## src/rtl/vx_csa_tree_if.sv

```systemverilog
// Operand/result channel of vx_csa_tree: upstream beat (valid/ready/data/mask/tag)
// and downstream result (valid/ready/data/tag).
interface vx_csa_tree_if #(
    parameter int N         = 8,
    parameter int W         = 16,
    parameter int TAG_WIDTH = 1
);
    localparam int WO = W + $clog2(N);

    logic                 valid_in;
    logic                 ready_in;
    logic [N*W-1:0]       data_in;
    logic [N-1:0]         mask_in;
    logic [TAG_WIDTH-1:0] tag_in;
    logic                 valid_out;
    logic                 ready_out;
    logic [WO-1:0]        data_out;
    logic [TAG_WIDTH-1:0] tag_out;

    modport slave (
        input  valid_in, data_in, mask_in, tag_in, ready_out,
        output ready_in, valid_out, data_out, tag_out
    );

    modport master (
        output valid_in, data_in, mask_in, tag_in, ready_out,
        input  ready_in, valid_out, data_out, tag_out
    );
endinterface

```

## src/rtl/vx_csa_tree.sv

```systemverilog
// Pipelined N-operand adder: registered 4:2 compressor levels reduce the masked,
// extended operands to two rows, then a registered carry-propagate add.
module vx_csa_tree #(
    parameter int N         = 8,
    parameter int W         = 16,
    parameter bit SIGNED    = 1'b0,
    parameter int TAG_WIDTH = 1
) (
    input  logic          clk,
    input  logic          reset,
    vx_csa_tree_if.slave  bus
);
    localparam int WO = W + $clog2(N);

    function automatic int next_rows(input int r);
        return 2 * (r / 4) + (((r % 4) == 3) ? 2 : (r % 4));
    endfunction

    function automatic int rows_at(input int n, input int lvl);
        int r;
        r = n;
        for (int i = 0; i < lvl; i++) r = next_rows(r);
        return r;
    endfunction

    function automatic int num_levels(input int n);
        int r;
        int cnt;
        r   = n;
        cnt = 0;
        while (r > 2) begin
            r   = next_rows(r);
            cnt = cnt + 1;
        end
        return cnt;
    endfunction

    localparam int L = num_levels(N);

    // Full-adder row: returns {carry row already shifted left, sum row}.
    function automatic logic [2*WO-1:0] csa32(input logic [WO-1:0] a, input logic [WO-1:0] b,
                                              input logic [WO-1:0] c);
        logic [WO-1:0] cy;
        cy = (a & b) | (a & c) | (b & c);
        return {cy[WO-2:0], 1'b0, a ^ b ^ c};
    endfunction

    // 4:2 compressor as two cascaded full-adder rows; the first row's carry is the
    // horizontal carry into the second, so the chain starts at 0 in bit 0.
    function automatic logic [2*WO-1:0] comp42(input logic [WO-1:0] a, input logic [WO-1:0] b,
                                               input logic [WO-1:0] c, input logic [WO-1:0] d);
        logic [2*WO-1:0] first;
        first = csa32(a, b, c);
        return csa32(first[WO-1:0], d, first[2*WO-1:WO]);
    endfunction

    logic                 enable_s;
    logic [N*WO-1:0]      ext_s;
    logic [2*WO-1:0]      last_s;
    logic [L:0]           valid_r;
    logic [TAG_WIDTH-1:0] tag_r [L+1];
    logic [WO-1:0]        sum_r;

    assign enable_s      = bus.ready_out | ~valid_r[L];
    assign bus.ready_in  = enable_s;
    assign bus.valid_out = valid_r[L];
    assign bus.tag_out   = tag_r[L];
    assign bus.data_out  = sum_r;

    // Mask and extend every operand to the full output width.
    always_comb begin
        ext_s = {(N*WO){1'b0}};
        for (int i = 0; i < N; i++) begin
            if (bus.mask_in[i]) begin
                if (SIGNED) begin
                    ext_s[i*WO +: WO] = {{(WO-W){bus.data_in[i*W+W-1]}}, bus.data_in[i*W +: W]};
                end else begin
                    ext_s[i*WO +: WO] = {{(WO-W){1'b0}}, bus.data_in[i*W +: W]};
                end
            end else begin
                ext_s[i*WO +: WO] = {WO{1'b0}};
            end
        end
    end

    for (genvar l = 1; l <= L; l++) begin : g_lvl
        localparam int R_IN  = rows_at(N, l - 1);
        localparam int R_OUT = rows_at(N, l);
        localparam int NG4   = R_IN / 4;
        localparam int REM   = R_IN % 4;

        logic [R_IN*WO-1:0]  prev_s;
        logic [R_OUT*WO-1:0] comp_s;
        logic [R_OUT*WO-1:0] stage_r;

        if (l == 1) begin : g_src
            assign prev_s = ext_s;
        end else begin : g_src
            assign prev_s = g_lvl[l-1].stage_r;
        end

        for (genvar g = 0; g < NG4; g++) begin : g_c42
            assign comp_s[2*g*WO +: 2*WO] = comp42(prev_s[(4*g)*WO +: WO], prev_s[(4*g+1)*WO +: WO],
                                                   prev_s[(4*g+2)*WO +: WO], prev_s[(4*g+3)*WO +: WO]);
        end

        if (REM == 3) begin : g_rem
            assign comp_s[2*NG4*WO +: 2*WO] = csa32(prev_s[(4*NG4)*WO +: WO],
                                                    prev_s[(4*NG4+1)*WO +: WO],
                                                    prev_s[(4*NG4+2)*WO +: WO]);
        end else if (REM != 0) begin : g_rem
            assign comp_s[2*NG4*WO +: REM*WO] = prev_s[4*NG4*WO +: REM*WO];
        end

        // Level register; holds while the pipeline is stalled.
        always_ff @(posedge clk or posedge reset) begin
            if (reset) begin
                stage_r <= {(R_OUT*WO){1'b0}};
            end else if (enable_s) begin
                stage_r <= comp_s;
            end
        end
    end

    if (L == 0) begin : g_last
        assign last_s = ext_s;
    end else begin : g_last
        assign last_s = g_lvl[L].stage_r;
    end

    // Final carry-propagate add into the output register.
    always_ff @(posedge clk or posedge reset) begin
        if (reset) begin
            sum_r <= {WO{1'b0}};
        end else if (enable_s) begin
            sum_r <= last_s[WO-1:0] + last_s[2*WO-1:WO];
        end
    end

    // Valid and tag shift alongside the data stages.
    always_ff @(posedge clk or posedge reset) begin
        if (reset) begin
            valid_r <= {(L+1){1'b0}};
            for (int i = 0; i <= L; i++) tag_r[i] <= {TAG_WIDTH{1'b0}};
        end else if (enable_s) begin
            valid_r[0] <= bus.valid_in & enable_s;
            tag_r[0]   <= bus.tag_in;
            for (int i = 1; i <= L; i++) begin
                valid_r[i] <= valid_r[i-1];
                tag_r[i]   <= tag_r[i-1];
            end
        end
    end
endmodule

```

## src/flat_wrapper.sv

```systemverilog
// flat-port wrapper written by rule: the top's interface ports become plain ports
module vx_csa_tree_flat 
#(
    parameter int N         = 8,
    parameter int W         = 16,
    parameter bit SIGNED    = 1'b0,
    parameter int TAG_WIDTH = 1
)
  (clk, reset, bus_valid_in, bus_data_in, bus_mask_in, bus_tag_in, bus_ready_out, bus_ready_in, bus_valid_out, bus_data_out, bus_tag_out);
  vx_csa_tree_if #(.N(N), .W(W), .TAG_WIDTH(TAG_WIDTH)) bus_i ();
  input  logic clk;
  input  logic reset;
  input wire logic [$bits(bus_i.valid_in)-1:0] bus_valid_in;
  input wire logic [$bits(bus_i.data_in)-1:0] bus_data_in;
  input wire logic [$bits(bus_i.mask_in)-1:0] bus_mask_in;
  input wire logic [$bits(bus_i.tag_in)-1:0] bus_tag_in;
  input wire logic [$bits(bus_i.ready_out)-1:0] bus_ready_out;
  output wire logic [$bits(bus_i.ready_in)-1:0] bus_ready_in;
  output wire logic [$bits(bus_i.valid_out)-1:0] bus_valid_out;
  output wire logic [$bits(bus_i.data_out)-1:0] bus_data_out;
  output wire logic [$bits(bus_i.tag_out)-1:0] bus_tag_out;
  assign bus_i.valid_in = bus_valid_in;
  assign bus_i.data_in = bus_data_in;
  assign bus_i.mask_in = bus_mask_in;
  assign bus_i.tag_in = bus_tag_in;
  assign bus_i.ready_out = bus_ready_out;
  assign bus_ready_in = bus_i.ready_in;
  assign bus_valid_out = bus_i.valid_out;
  assign bus_data_out = bus_i.data_out;
  assign bus_tag_out = bus_i.tag_out;
  vx_csa_tree #(.N(N), .W(W), .SIGNED(SIGNED), .TAG_WIDTH(TAG_WIDTH)) u_core (.clk(clk), .reset(reset), .bus(bus_i));
endmodule
```

## config.mk

```make
export PLATFORM = asap7
export DESIGN_NAME = vx_csa_tree_flat
export DESIGN_NICKNAME = d
export VERILOG_FILES = /design/src/rtl/vx_csa_tree_if.sv /design/src/rtl/vx_csa_tree.sv /design/src/flat_wrapper.sv
export SDC_FILE = /design/constraint.sdc
export NUM_CORES = 1
export LEC_CHECK = 0
export ABC_AREA = 0
export BUFFER_PORTS_ARGS = -buffer_cell BUFx2_ASAP7_75t_R
export CAP_MARGIN = 20
export CORE_MARGIN = 1.5
export CORE_UTILIZATION = 55
export CORNER = WC
export CTS_CLUSTER_DIAMETER = 40
export DETAILED_ROUTE_END_ITERATION = 10
export PLACE_DENSITY = 0.79
export SLEW_MARGIN = 0
export SYNTH_ARGS = -nofsm -noshare
export SYNTH_HDL_FRONTEND = slang
export SYNTH_SLANG_ARGS = --single-unit
```

## constraint.sdc

```tcl
# times in ps, capacitances in fF
create_clock -name clk -period 1470 [get_ports clk]
set_clock_uncertainty 20 [all_clocks]
set_input_delay 220.5 -clock clk [delete_from_list [all_inputs] [get_ports clk]]
set_output_delay 220.5 -clock clk [all_outputs]
set_load 1 [all_outputs]
```

After elaboration in Yosys (flattened, before gate mapping)
Cells that the tools add are included.
Word-level totals
  memory bits (writable): 0
  word-level logic and storage cells: 61
  latch bits: 0
  bits of input ports: 141
  output and inout bits: 22
  flip-flop bits (word level): 136
  memories kept: 0
  ROM bits: 0
Cells by class
  bitwise logic cells: 45
  divide/modulo/power cells: 0
  eq/ne operators: 0
  shifts and indexed selects: 0
  add/subtract/negate cells: 1
  order comparisons: 0
  reduce and logical (&&, ||, !) cells: 0
  mux-type cells: 8
  multiply operators: 0
Operator list (number)
  bitwise OR 18 bit: 10
  AND 18 bit: 8
  two-way mux 16 bit: 8
  XOR 19 bit: 6
  AND 16 bit: 6
  XOR 16 bit: 4
  XOR 19 x 16 -> 19 bit: 2
  AND 16 x 18 -> 18 bit: 2
  AND 18 x 16 -> 18 bit: 2
  bitwise OR 18 x 16 -> 18 bit: 2
  adder 19 bit: 1
  AND 1 bit: 1
  inverter 1 bit: 1
  bitwise OR 1 bit: 1

Longest topological paths before layout
Gate-level depths: netlist of the first run.
  depth after elaboration: 7
  mapped depth: 8
  mapped depth without buffers: 8

Worst setup path before layout of the first run
Ideal clock, no wire load.
  path kind: input port to output port
  start point: input bus_ready_out
  end point: output bus_ready_in
  arrival: 449.7 ps
  cell stages on the path: 5
  path buffers: 3
  slack: 779.8 ps
  required time: 1229.5 ps
  cells stage by stage: NOR2x1 INVx1 BUFx2 BUFx2 BUFx2
On the way
  word-level cells in the longest chain between the ends: 1
RTL lines
  start, declared: line flat_wrapper.sv:17  | input wire logic [$bits(bus_i.ready_out)-1:0] bus_ready_out;
  bitwise OR 1 bit: line vx_csa_tree.sv:64  | assign enable_s = bus.ready_out | ~valid_r[L];
  end, declared: line flat_wrapper.sv:18  | output wire logic [$bits(bus_i.ready_in)-1:0] bus_ready_in;
Every way passes these cells.

Worst setup path after layout of the first run
Same ends and word-level chain as after synthesis.

==> impl_metrics.sql, run 1 <==
INSERT INTO impl_metrics (metric_group, metric, value, unit) VALUES
('sta', 'maxSlewViolCount', '0', ''),
('worst_setup_path', 'crit_family', 'buffers and inverters', ''),
('grt', 'grt_max_degree', '90', ''),
('place', 'gp_congestion', '0.553', ''),
('floorplanning', 'chipWidth', '18.0', 'um'),
('drt', 'routed_wire_length_per_instance', '1.89', 'um'),
('drt', 'first_pass_iters', '6', ''),
('synth', 'synth_instances', '867', ''),
('grt', 'grt_use_m2', '20.0', '%'),
('place', 'preCtsSetupSlack', '663', 'ps'),
('synth', 'synth.largest_area_cell', 'DFFASRHQNx1_ASAP7_75t_R', ''),
('drt', 'number_of_vias_after_detailed_routing', '7862', ''),
('layout', 'number_of_filler_cells_placed_in_the_layout', '1141', ''),
('sta', 'layout_worst_path_cycle_share', '54.4', '%'),
('floorplanning', 'coreArea', '223', 'um2'),
('layout', 'finalCoreUtilization', '66.2', '%'),
('floorplanning', 'std_cell_rows', '55', ''),
('synth', 'yosys-top-cells-count', '204 x AND2x2_ASAP7_75t_R, 125 x DFFASRHQNx1_ASAP7_75t_R, 121 x INVx1_ASAP7_75t_R', ''),
('synth', 'synthFlopType', 'DFFASRHQNx1_ASAP7_75t_R', ''),
('synth', 'synth_sequential_area_ratio', '38.2', '%'),
('clock_tree', 'cts-root-to-sink-buffers', '2', ''),
('place', 'post_detail_place_hpwl', '1940', 'um'),
('layout', 'num-nets-final', '1375', ''),
('floorplanning', 'height_of_the_die', '18.0', 'um'),
('grt', 'total_global_routing_track_utilization', '9.29', '%'),
('grt', 'grt_first_pass_wirelength', '3900', 'um'),
('worst_setup_path', 'crit_chain', 'BUFx2 -> NOR2x1 -> BUFx5 -> INVx4 -> BUFx2', ''),
('clock_tree', 'clock_tree.htree_level_count', '4', ''),
('status', 'outcome', 'completed', ''),
('sta', 'worst_pin_slew', '250', 'ps'),
('synth', 'synthDominantCellAreaShare', '38.2', '%'),
('drt', 'detail_route.vias_per_cell', '6.23', ''),
('place', 'port_buffers', '162', ''),
('grt', 'gr-total-overflow', '0', ''),
('sta', 'final_hold_viol_count', '0', ''),
('worst_setup_path', 'critical_path_class', 'in -> out', ''),
('drt', 'dr.first_iter.drc_count', '261', ''),
('synth', 'ys_async_sr_fraction', '100', '%'),
('worst_setup_path', 'crit_buf_inv', '4', ''),
('pwr', 'power.leakage', '1340', 'nW'),
('worst_setup_path', 'worst_path_max_delay_cell', 'INVx4_ASAP7_75t_R', ''),
('synth', 'netlist_area', '124', 'um2'),
('layout', 'areaGrowthSynthToFinish', '18.8', '%'),
('synth', 'yosysWarningCount', '1', ''),
('worst_setup_path', 'critical_path.endpoint_type', 'output port', ''),
('sta', 'timing.final.setup_violations', '0', ''),
('sta', 'fmax', '1.25', 'GHz'),
('layout', 'layout-drive-gt1-share', '41.9', '%'),
('pwr', 'powerDensity', '3280', 'nW/um2'),
('grt', 'global_route.usage.m3', '18.6', '%'),
('floorplanning', 'design.die.area', '325', 'um2'),
('clock_tree', 'cts_tree', 'built', ''),
('layout', 'insertedDiodeCount', '0', ''),
('floorplanning', 'pin_count', '163', ''),
('clock_tree', 'ctsResizeCount', '0', ''),
('worst_setup_path', 'arrival', '559', 'ps'),
('synth', 'syn_area_per_cell', '0.143', 'um2'),
('worst_setup_path', 'crit_path_frequent_cell', 'BUFx2_ASAP7_75t_R', ''),
('pwr', 'vdd_ir_drop_max', '1.54', 'mV'),
('clock_tree', 'cts.sink_count', '125', ''),
('worst_setup_path', 'crit_path_required_time', '1230', 'ps'),
('drt', 'antenna_violating_nets_post_route', '0', ''),
('clock_tree', 'ctsRootBufferMaster', 'BUFx4_ASAP7_75t_R', ''),
('grt', 'grt.busiest_layer', 'M2', ''),
('drt', 'drt_wl_total', '2380', 'um'),
('sta', 'worst_slew_margin_rel', '21.9', '%'),
('clock_tree', 'hold_buffers', '0', ''),
('synth', 'number_of_distinct_library_cells_after_synthesis', '33', ''),
('synth', 'yosysMostFrequentCell', 'AND2x2_ASAP7_75t_R', ''),
('sta', 'grt_setup_unrepaired', 'false', ''),
('worst_hold_path', 'min-delay-path-class', 'reg -> reg', '');
-- registers in the layout, summed over array words and instances (netlist names) --
name                  flops
u_core.g_lvl.stage_r    100
u_core.bus.data_out      19
u_core.valid_r            3
u_core.tag_r              2
u_core.bus.tag_out        1
-- per-stage QoR --
step                      hold WS [ps]  total power [W]  cell area [um2]  std cells
after CTS                         61.5         0.000486              148       1262
after global routing              64.1         0.000504              148       1262
final                             59.5         0.000483              148       1262
after floorplan                   57.1         0.000368              130        991
after detailed placement          63.9         0.000403              142       1230
after global placement            60.2         0.000400              142       1230
-- layout by cell type (no fill, tap or decap), types with 17 or more instances in the layout --
cell / n
OA21x2_ASAP7_75t_R: 17
AOI21x1_ASAP7_75t_R: 67
FAx1_ASAP7_75t_R: 95
NOR2x1_ASAP7_75t_R: 37
AO21x1_ASAP7_75t_R: 47
NAND2x1_ASAP7_75t_R: 28
BUFx2_ASAP7_75t_R: 164
XOR2x2_ASAP7_75t_R: 17
BUFx10_ASAP7_75t_R: 19
AND2x2_ASAP7_75t_R: 204
INVx1_ASAP7_75t_R: 119
TIEHIx1_ASAP7_75t_R: 125
DFFASRHQNx1_ASAP7_75t_R: 125
-- final timing paths --
check,startpoint,end,depth (start not counted),slack [ps]
worst max-delay path,bus_ready_out,bus_ready_in,5,671
worst min-delay path,u_core.valid_r[0],u_core.valid_r[1],1,59
worst max register to register,u_core.valid_r[2],u_core.g_lvl[1].stage_r[58],6,802
worst min register to register,u_core.valid_r[0],u_core.valid_r[1],1,59
max in group asynchronous,reset,u_core.g_lvl[1].stage_r[32],3,1069
min in group asynchronous,reset,u_core.bus.data_out[4],2,131
-- cell families (layout without fill, tap and decap cells) --
family,Yosys count,in the layout,share of synthesized area [%]
AND/OR/NAND/NOR,295,295,20.9
flip-flops,125,125,38.2
AO/OA/AOI/OAI,151,151,13.6
XOR/XNOR,31,31,4.02
other,1,125,0.0352
buffers and inverters,158,319,6.44
adder cells (fa/ha/maj),106,106,16.8
-- area by class of cell --
type | instances | area (um2) | share of cell area, %
multi-input cells | 583 | 68.7 | 46.6
flip-flops and latches | 125 | 47.4 | 32.1
repair buffers | 166 | 12.2 | 8.30
tie cells | 125 | 5.47 | 3.71
inverters | 121 | 5.38 | 3.65
clock buffers | 24 | 4.48 | 3.03
well taps | 110 | 3.21 | 2.17
clock inverters | 8 | 0.642 | 0.435
-- power breakdown --
| group | total, W | internal [W] | switching, W |
|---|---|---|---|
| logic | 0.000245 | 0.000133 | 0.000111 |
| registers | 0.000156 | 0.000122 | 0.0000337 |
| clock network | 0.0000825 | 0.0000506 | 0.0000318 |
| total | 0.000483 | 0.000305 | 0.000177 |
-- layer usage --
metal	up-vias	wire (um)
M1	2888	-
M2	4362	811
M3	481	1190
M4	127	228
M5	2	154
M6	2	0
M7	-	0
(Power assumes the default switching activity.)
==> run 2: changes to the inputs <==
==> constraint.sdc (replaced) <==
# times in ps, capacitances in fF
create_clock -name clk -period 838 [get_ports clk]
set_clock_uncertainty 20 [all_clocks]
set_input_delay 125.7 -clock clk [delete_from_list [all_inputs] [get_ports clk]]
set_output_delay 125.7 -clock clk [all_outputs]
set_load 1 [all_outputs]
==> run 2 against run 1 <==
  * Global-route usage down 0.11 points
  * Worst hold slack worse by 46 ps
  * Setup slack worse by 410 ps
  * Utilization about the same
  * Critical path type is now reg -> out
  * Register-to-register slack worse by 500 ps
  * Sequential power up 75%
  * Cell count about the same
  * Routed wire length down 0.63%
  * Die area unchanged
  * Sequential share of layout area about the same
  * Critical path depth down 2
  * Sequential cell count unchanged
==> impl_metrics.sql, run 2 (synthesis results as in run 1) <==
INSERT INTO impl_metrics (metric_group, metric, value, unit) VALUES
('grt', 'grt.busiest_layer', 'M2', ''),
('drt', 'm2_length', '787', 'um'),
('grt', 'grt_use_m2', '20.3', '%'),
('layout', 'areaGrowthSynthToFinish', '18.9', '%'),
('drt', 'routed_wire_length_per_instance', '1.88', 'um'),
('drt', 'drt_wl_total', '2370', 'um'),
('drt', 'dr_wl_m4', '258', 'um'),
('sta', 'maxSlewViolCount', '0', ''),
('sta', 'worst_pin_slew', '260', 'ps'),
('layout', 'layout-drive-gt1-share', '41.9', '%'),
('layout', 'top_register', 'u_core.g_lvl.stage_r', ''),
('grt', 'gr-total-overflow', '0', ''),
('sta', 'grt_setup_unrepaired', 'false', ''),
('floorplanning', 'pin_count', '163', ''),
('layout', 'insertedDiodeCount', '0', ''),
('place', 'gp_congestion', '0.560', ''),
('clock_tree', 'postCtsSetupRepairBufs', '0', ''),
('grt', 'total_global_routing_track_utilization', '9.18', '%'),
('clock_tree', 'cts-root-to-sink-buffers', '2', ''),
('drt', 'detailroute.wirelength.m3', '1180', 'um'),
('grt', 'grt_first_pass_wirelength', '3850', 'um'),
('pwr', 'power.leakage', '1340', 'nW'),
('clock_tree', 'ctsResizeCount', '0', ''),
('sta', 'layout_worst_path_cycle_share', '68.7', '%'),
('layout', 'multi_input_gate_area', '68.7', 'um2'),
('grt', 'm4_usage', '3.29', '%'),
('drt', 'dr.first_iter.drc_count', '203', ''),
('sta', 'worst_slew_margin_rel', '18.7', '%'),
('clock_tree', 'cts.sink_count', '125', ''),
('clock_tree', 'tritoncts.num_buffers', '17', ''),
('drt', 'antenna_violating_nets_post_route', '0', ''),
('layout', 'num-nets-final', '1376', ''),
('status', 'outcome', 'completed', ''),
('layout', 'most-common-layout-cells', '204 x AND2x2_ASAP7_75t_R, 165 x BUFx2_ASAP7_75t_R, 125 x DFFASRHQNx1_ASAP7_75t_R, 125 x TIEHIx1_ASAP7_75t_R, 119 x INVx1_ASAP7_75t_R', ''),
('layout', 'ff_latch_area', '47.4', 'um2'),
('worst_setup_path', 'arrival', '430', 'ps'),
('drt', 'first_pass_iters', '4', ''),
('sta', 'timing.setup.tns', '0', 'ps'),
('flow_run', 'drv_cap', '0', ''),
('worst_setup_path', 'crit_path_start_kind', 'flop', ''),
('drt', 'detail_route.drc_violations', '0', ''),
('sta', 'timing.final.setup_violations', '0', ''),
('floorplanning', 'height_of_the_die', '18.0', 'um'),
('pwr', 'vdd_ir_drop_max', '2.34', 'mV'),
('floorplanning', 'chipWidth', '18.0', 'um'),
('clock_tree', 'clock_tree.htree_level_count', '4', ''),
('place', 'placed_cells', '1231', ''),
('worst_setup_path', 'critical_path_class', 'reg -> out', ''),
('sta', 'hold_slack', '13.7', 'ps'),
('floorplanning', 'initial_utilization', '55.7', '%'),
('sta', 'fmax', '1.74', 'GHz'),
('grt', 'grt_pass1_vias', '7686', ''),
('drt', 'number_of_vias_after_detailed_routing', '7865', ''),
('floorplanning', 'std_cell_rows', '55', ''),
('floorplanning', 'coreArea', '223', 'um2'),
('worst_setup_path', 'crit_path_required_time', '692', 'ps'),
('layout', 'largest_reg_flops', '100', ''),
('layout', 'post_route_insts_no_fill', '1261', ''),
('worst_hold_path', 'min-delay-path-class', 'in -> reg', ''),
('place', 'port_buffers', '162', ''),
('clock_tree', 'clk-insertion-delay-late', '122', 'ps'),
('grt', 'grt_max_degree', '89', ''),
('grt', 'global_route.usage.m3', '18.2', '%'),
('floorplanning', 'design.die.area', '325', 'um2'),
('worst_setup_path', 'critical_path.endpoint_type', 'output port', ''),
('clock_tree', 'clk_pin_slew', '21', 'ps'),
('clock_tree', 'cts_tree', 'built', ''),
('layout', 'most_common_cell_after_layout_fill_and_taps_aside', 'AND2x2_ASAP7_75t_R', ''),
('clock_tree', 'hold_buffers', '0', ''),
('sta', 'final_hold_viol_count', '0', ''),
('place', 'preCtsSetupSlack', '281', 'ps'),
('place', 'post_detail_place_hpwl', '1930', 'um'),
('sta', 'final_critical_path_setup_slack', '262', 'ps'),
('layout', 'number_of_filler_cells_placed_in_the_layout', '1202', ''),
('pwr', 'powerDensity', '5740', 'nW/um2'),
('clock_tree', 'ctsRootBufferMaster', 'BUFx4_ASAP7_75t_R', ''),
('sta', 'timing.final.crit_period', '576', 'ps'),
('worst_setup_path', 'highest_net_fanout_along_the_worst_path', '61', ''),
('drt', 'detail_route.vias_per_cell', '6.24', '');
-- run 2: cell count changes in the layout (fill, tap and decap cells not counted) --
| cell | previous run | this run |
|---|---|---|
| BUFx2_ASAP7_75t_R | 164 | 165 |
| BUFx5_ASAP7_75t_R | 3 | 1 |
| BUFx8_ASAP7_75t_R | 2 | 4 |
| BUFx3_ASAP7_75t_R | 1 | 2 |
| BUFx6f_ASAP7_75t_R | 0 | 1 |
| INVx4_ASAP7_75t_R | 6 | 2 |
-- run 2: metal layers --
layer	vias to the layer above	part of all wire [%]
M2	4379	33
M7	-	0
M3	473	50
M6	2	0
M4	123	11
M5	2	6.1
M1	2886	-
-- run 2: power by group --
group / switching (W) / internal (W)
registers: 0.0000593 / 0.000213
logic: 0.000194 / 0.000233
clock network: 0.0000532 / 0.0000931
total: 0.000307 / 0.000540
-- run 2: area by class of cell --
type / instances / area share [%]
multi-input combinational: 583 / 46.6
sequential: 125 / 32.1
timing repair buffer: 167 / 8.35
tie: 125 / 3.70
inverter: 121 / 3.64
clock buffer: 26 / 3.27
tap: 110 / 2.17
clock inverter: 4 / 0.198
-- run 2: critical path: stages, from the launching register on --
cell	delay, ps
DFFASRHQNx1_ASAP7_75t_R	96
NOR2x1_ASAP7_75t_R	40
INVx4_ASAP7_75t_R	99
BUFx2_ASAP7_75t_R	70
-- run 2: worst paths after layout --
path	from	to	slack, ps	cells after the start
worst min-delay path	bus_valid_in	u_core.valid_r[0]	14	2
min in group asynchronous	reset	u_core.bus.data_out[2]	22	2
worst max register to register	u_core.g_lvl[2].stage_r[2]	u_core.bus.data_out[12]	299	8
worst max-delay path	u_core.valid_r[2]	bus_ready_in	262	3
max in group asynchronous	reset	u_core.bus.data_out[4]	561	3
worst min register to register	u_core.valid_r[1]	u_core.valid_r[2]	66	1
-- run 2: per-stage QoR --
step	power [W]	instance area, um2	util (%)
3_5_place_dp	0.000706	142	63.9
3_3_place_gp	0.000701	142	63.9
4_1_cts	0.000852	148	66.2
2_1_floorplan	0.000645	130	-
5_1_grt	0.000883	148	66.2
6_report	0.000848	148	66.2
==> run 3: changes to the inputs <==
--- a/config.mk
+++ b/config.mk
@@ -5,7 +5,7 @@
 export SDC_FILE = /design/constraint.sdc
 export NUM_CORES = 1
 export LEC_CHECK = 0
-export ABC_AREA = 0
+export ABC_AREA = 1
 export BUFFER_PORTS_ARGS = -buffer_cell BUFx2_ASAP7_75t_R
 export CAP_MARGIN = 20
 export CORE_MARGIN = 1.5
==> constraint.sdc (replaced) <==
# times in ps, capacitances in fF
create_clock -name clk -period 590 [get_ports clk]
set_clock_uncertainty 20 [all_clocks]
set_input_delay 88.5 -clock clk [delete_from_list [all_inputs] [get_ports clk]]
set_output_delay 88.5 -clock clk [all_outputs]
set_load 1 [all_outputs]
==> run 3 against run 2 <==
  * Design area increased by 4.0%
  * Routed wire length increased by 11%
  * Combinational power increased by 40%
  * Critical path type unchanged
  * Largest cell class unchanged
  * Largest power group unchanged
==> impl_metrics.sql, run 3 <==
INSERT INTO impl_metrics (metric_group, metric, value, unit) VALUES
('sta', 'timing.final.setup_violations', '0', ''),
('place', 'port_buffers', '162', ''),
('sta', 'worst_pin_slew', '272', 'ps'),
('worst_setup_path', 'critical_path.endpoint_type', 'output port', ''),
('worst_setup_path', 'critical_path_class', 'reg -> out', ''),
('place', 'gp_congestion', '0.577', ''),
('worst_setup_path', 'crit_path_start_kind', 'flop', ''),
('synth', 'netlist_area', '130', 'um2'),
('worst_setup_path', 'r2r-end', 'u_core.bus.data_out[14]', ''),
('drt', 'antenna_violating_nets_post_route', '0', ''),
('sta', 'timing.final.crit_period', '529', 'ps'),
('worst_setup_path', 'r2r.worst_path.cells', '9', ''),
('clock_tree', 'cts_tree', 'built', ''),
('grt', 'grt_first_pass_wirelength', '4280', 'um'),
('pwr', 'p_total', '0.00117', 'W'),
('synth', 'syn_area_per_cell', '0.138', 'um2'),
('pwr', 'net-switching-power', '0.000481', 'W'),
('grt', 'grt_pass1_vias', '8235', ''),
('layout', 'largest_reg_flops', '100', ''),
('layout', 'insertedDiodeCount', '0', ''),
('worst_setup_path', 'crit_path_required_time', '482', 'ps'),
('synth', 'netlist_top_cells_area', 'DFFASRHQNx1_ASAP7_75t_R 37%, FAx1_ASAP7_75t_R 15%, AND2x2_ASAP7_75t_R 9.2%, OAI21x1_ASAP7_75t_R 7.8%, AO21x1_ASAP7_75t_R 7.8%', ''),
('clock_tree', 'postCtsSetupRepairBufs', '0', ''),
('worst_setup_path', 'highest_net_fanout_along_the_worst_path', '63', ''),
('drt', 'detail_route.vias_per_cell', '6.37', ''),
('floorplanning', 'chipWidth', '18.3', 'um'),
('synth', 'main_combinational_cell_family_by_area_after_synthesis', 'compound AO/OA/AOI/OAI gates', ''),
('worst_setup_path', 'arrival', '420', 'ps'),
('flow_run', 'drv_cap', '0', ''),
('drt', 'detail_route.drc_violations', '0', ''),
('synth', 'synth-xor-area-share', '3.62', '%'),
('grt', 'grt_max_degree', '81', ''),
('synth', 'synth-seq-cells', '125', ''),
('synth', 'synth_compound_area_share', '18.8', '%'),
('grt', 'global_route.usage.m3', '18.6', '%'),
('synth', 'synthDominantCellAreaShare', '36.6', '%'),
('sta', 'worst_slew_margin_rel', '15.1', '%'),
('layout', 'most-common-layout-cells', '171 x BUFx2_ASAP7_75t_R, 136 x AND2x2_ASAP7_75t_R, 133 x INVx1_ASAP7_75t_R, 125 x DFFASRHQNx1_ASAP7_75t_R, 125 x TIEHIx1_ASAP7_75t_R', ''),
('floorplanning', 'pin_count', '163', ''),
('clock_tree', 'clk_pin_slew', '22', 'ps'),
('clock_tree', 'cts.sink_count', '125', ''),
('clock_tree', 'ctsResizeCount', '0', ''),
('synth', 'synth_instances', '938', ''),
('floorplanning', 'initial_utilization', '56.1', '%'),
('place', 'post_detail_place_hpwl', '2170', 'um'),
('synth', 'yosys-top-cells-count', '136 x AND2x2_ASAP7_75t_R, 136 x INVx1_ASAP7_75t_R, 125 x DFFASRHQNx1_ASAP7_75t_R', ''),
('synth', 'number_of_distinct_library_cells_after_synthesis', '30', ''),
('synth', 'synthFlopType', 'DFFASRHQNx1_ASAP7_75t_R', ''),
('pwr', 'powerDensity', '7640', 'nW/um2'),
('sta', 'final_hold_viol_count', '0', ''),
('sta', 'timing.setup.tns', '0', 'ps'),
('drt', 'routed_wire_length_per_instance', '1.96', 'um'),
('pwr', 'clockPowerShare', '17.7', '%'),
('synth', 'synth-simple-area-share', '18.7', '%'),
('synth', 'ys_async_sr_fraction', '100', '%'),
('floorplanning', 'design.die.area', '337', 'um2'),
('grt', 'grt.busiest_layer', 'M2', ''),
('drt', 'first_pass_iters', '6', ''),
('layout', 'areaGrowthSynthToFinish', '18.5', '%'),
('grt', 'm4_usage', '4.27', '%'),
('grt', 'grt_use_m2', '22.7', '%'),
('pwr', 'power.combinational.fraction', '51.2', '%'),
('worst_hold_path', 'min-delay-path-class', 'in -> async', ''),
('floorplanning', 'coreArea', '231', 'um2'),
('layout', 'num-nets-final', '1450', ''),
('layout', 'layout-drive-gt1-share', '32.4', '%'),
('clock_tree', 'cts-root-to-sink-buffers', '2', ''),
('drt', 'dr.first_iter.drc_count', '245', ''),
('worst_setup_path', 'worst_r2r_startpoint', 'u_core.g_lvl[2].stage_r[2]', ''),
('grt', 'total_global_routing_track_utilization', '9.74', '%'),
('layout', 'most_common_cell_after_layout_fill_and_taps_aside', 'BUFx2_ASAP7_75t_R', ''),
('pwr', 'seq_power_share', '31.2', '%'),
('pwr', 'power.leakage', '1400', 'nW'),
('grt', 'gr-total-overflow', '0', ''),
('synth', 'synth-adder-area-share', '15.0', '%'),
('drt', 'drt_wl_total', '2620', 'um'),
('pwr', 'sw_frac_of_total', '41.0', '%'),
('synth', 'synth_sequential_area_ratio', '36.6', '%'),
('layout', 'top_register', 'u_core.g_lvl.stage_r', ''),
('floorplanning', 'std_cell_rows', '56', ''),
('clock_tree', 'ctsRootBufferMaster', 'BUFx4_ASAP7_75t_R', ''),
('clock_tree', 'clk-insertion-delay-late', '123', 'ps'),
('floorplanning', 'height_of_the_die', '18.3', 'um'),
('sta', 'maxSlewViolCount', '0', ''),
('status', 'outcome', 'completed', ''),
('worst_setup_path', 'rrSetupSlack', '109', 'ps'),
('sta', 'grt_setup_unrepaired', 'false', ''),
('clock_tree', 'clock_tree.htree_level_count', '4', ''),
('sta', 'layout_worst_path_cycle_share', '89.6', '%'),
('pwr', 'vdd_ir_drop_max', '3.17', 'mV'),
('clock_tree', 'tritoncts.num_buffers', '17', ''),
('synth', 'synth.largest_area_cell', 'DFFASRHQNx1_ASAP7_75t_R', ''),
('synth', 'yosysWarningCount', '1', ''),
('pwr', 'internal_power', '0.000691', 'W'),
('sta', 'fmax', '1.89', 'GHz'),
('drt', 'number_of_vias_after_detailed_routing', '8529', '');
## run 3: final cells by class
type	instances	area, um2
clock inverters	7	0.612
fillers	1194	77.6
clock buffers	24	4.51
multi-input cells	628	72.7
tie cells	125	5.47
repair buffers	176	13.1
flip-flops and latches	125	47.4
inverters	141	6.43
well taps	112	3.27
## run 3: logic make-up after synthesis
| logic type | after synthesis |
|---|---|
| and+or+nand+nor | 268 |
| AOI/OAI and AO/OA | 236 |
| buffers and inverters | 184 |
| DFF | 125 |
| adders and majority gates | 95 |
| xor gates and xnor gates | 29 |
| other | 1 |
## run 3: through the flow
step | cell area (um2) | util, % | std cells | hold WS, ps | worst slack, ps
floorplan | 135 | - | 1062 | 60.4 | 149
global placement | 148 | 64.1 | 1303 | 63.6 | 69.9
detailed placement | 148 | 64.1 | 1303 | 64.2 | 69.3
CTS | 153 | 66.4 | 1337 | 0.185 | 63.1
global route | 153 | 66.4 | 1338 | 0.740 | 44.2
finish | 153 | 66.4 | 1338 | 3.59 | 61.4
## run 3: layer usage
layer  vias up  routed length, um  share of wire [%]
M6           0                  0                  0
M4          75                402                 15
M1        3129                  -                  -
M3         645               1260                 48
M5           0                 79                3.0
M2        4680                875                 33
M7           -                  0                  0
## run 3: repair_timing
action	4_1_cts	5_1_grt
hold buffers	3	1
endpoints found under the hold margin	2	1
endpoints found under the setup margin	0	0
## run 3: critical path, stage by stage, from the launching register on
cell,delay [ps]
DFFASRHQNx1_ASAP7_75t_R,105
NOR2x2_ASAP7_75t_R,39
INVx6_ASAP7_75t_R,80
BUFx2_ASAP7_75t_R,62
## run 3: worst max-delay path by stage
stage	from	to	slack (ps)	cells past startpoint
CTS	u_core.valid_r[2]	bus_ready_in	63	3
global route	u_core.valid_r[2]	bus_ready_in	44	3
finish	u_core.valid_r[2]	bus_ready_in	61	3
global placement	bus_mask_in[6]	u_core.g_lvl[1].stage_r[53]	70	7
detailed placement	bus_mask_in[6]	u_core.g_lvl[1].stage_r[53]	69	7
floorplan	u_core.g_lvl[2].stage_r[2]	u_core.bus.data_out[10]	149	8
## run 3: power by group through the flow
| stage | Clock [W] | Sequential, W | Combinational (W) |
|---|---|---|---|
| floorplan | 0 | 0.000357 | 0.000526 |
| global placement | 0 | 0.000368 | 0.000593 |
| detailed placement | 0 | 0.000370 | 0.000602 |
| CTS | 0.000208 | 0.000367 | 0.000604 |
| global route | 0.000215 | 0.000371 | 0.000636 |
| finish | 0.000207 | 0.000366 | 0.000600 |
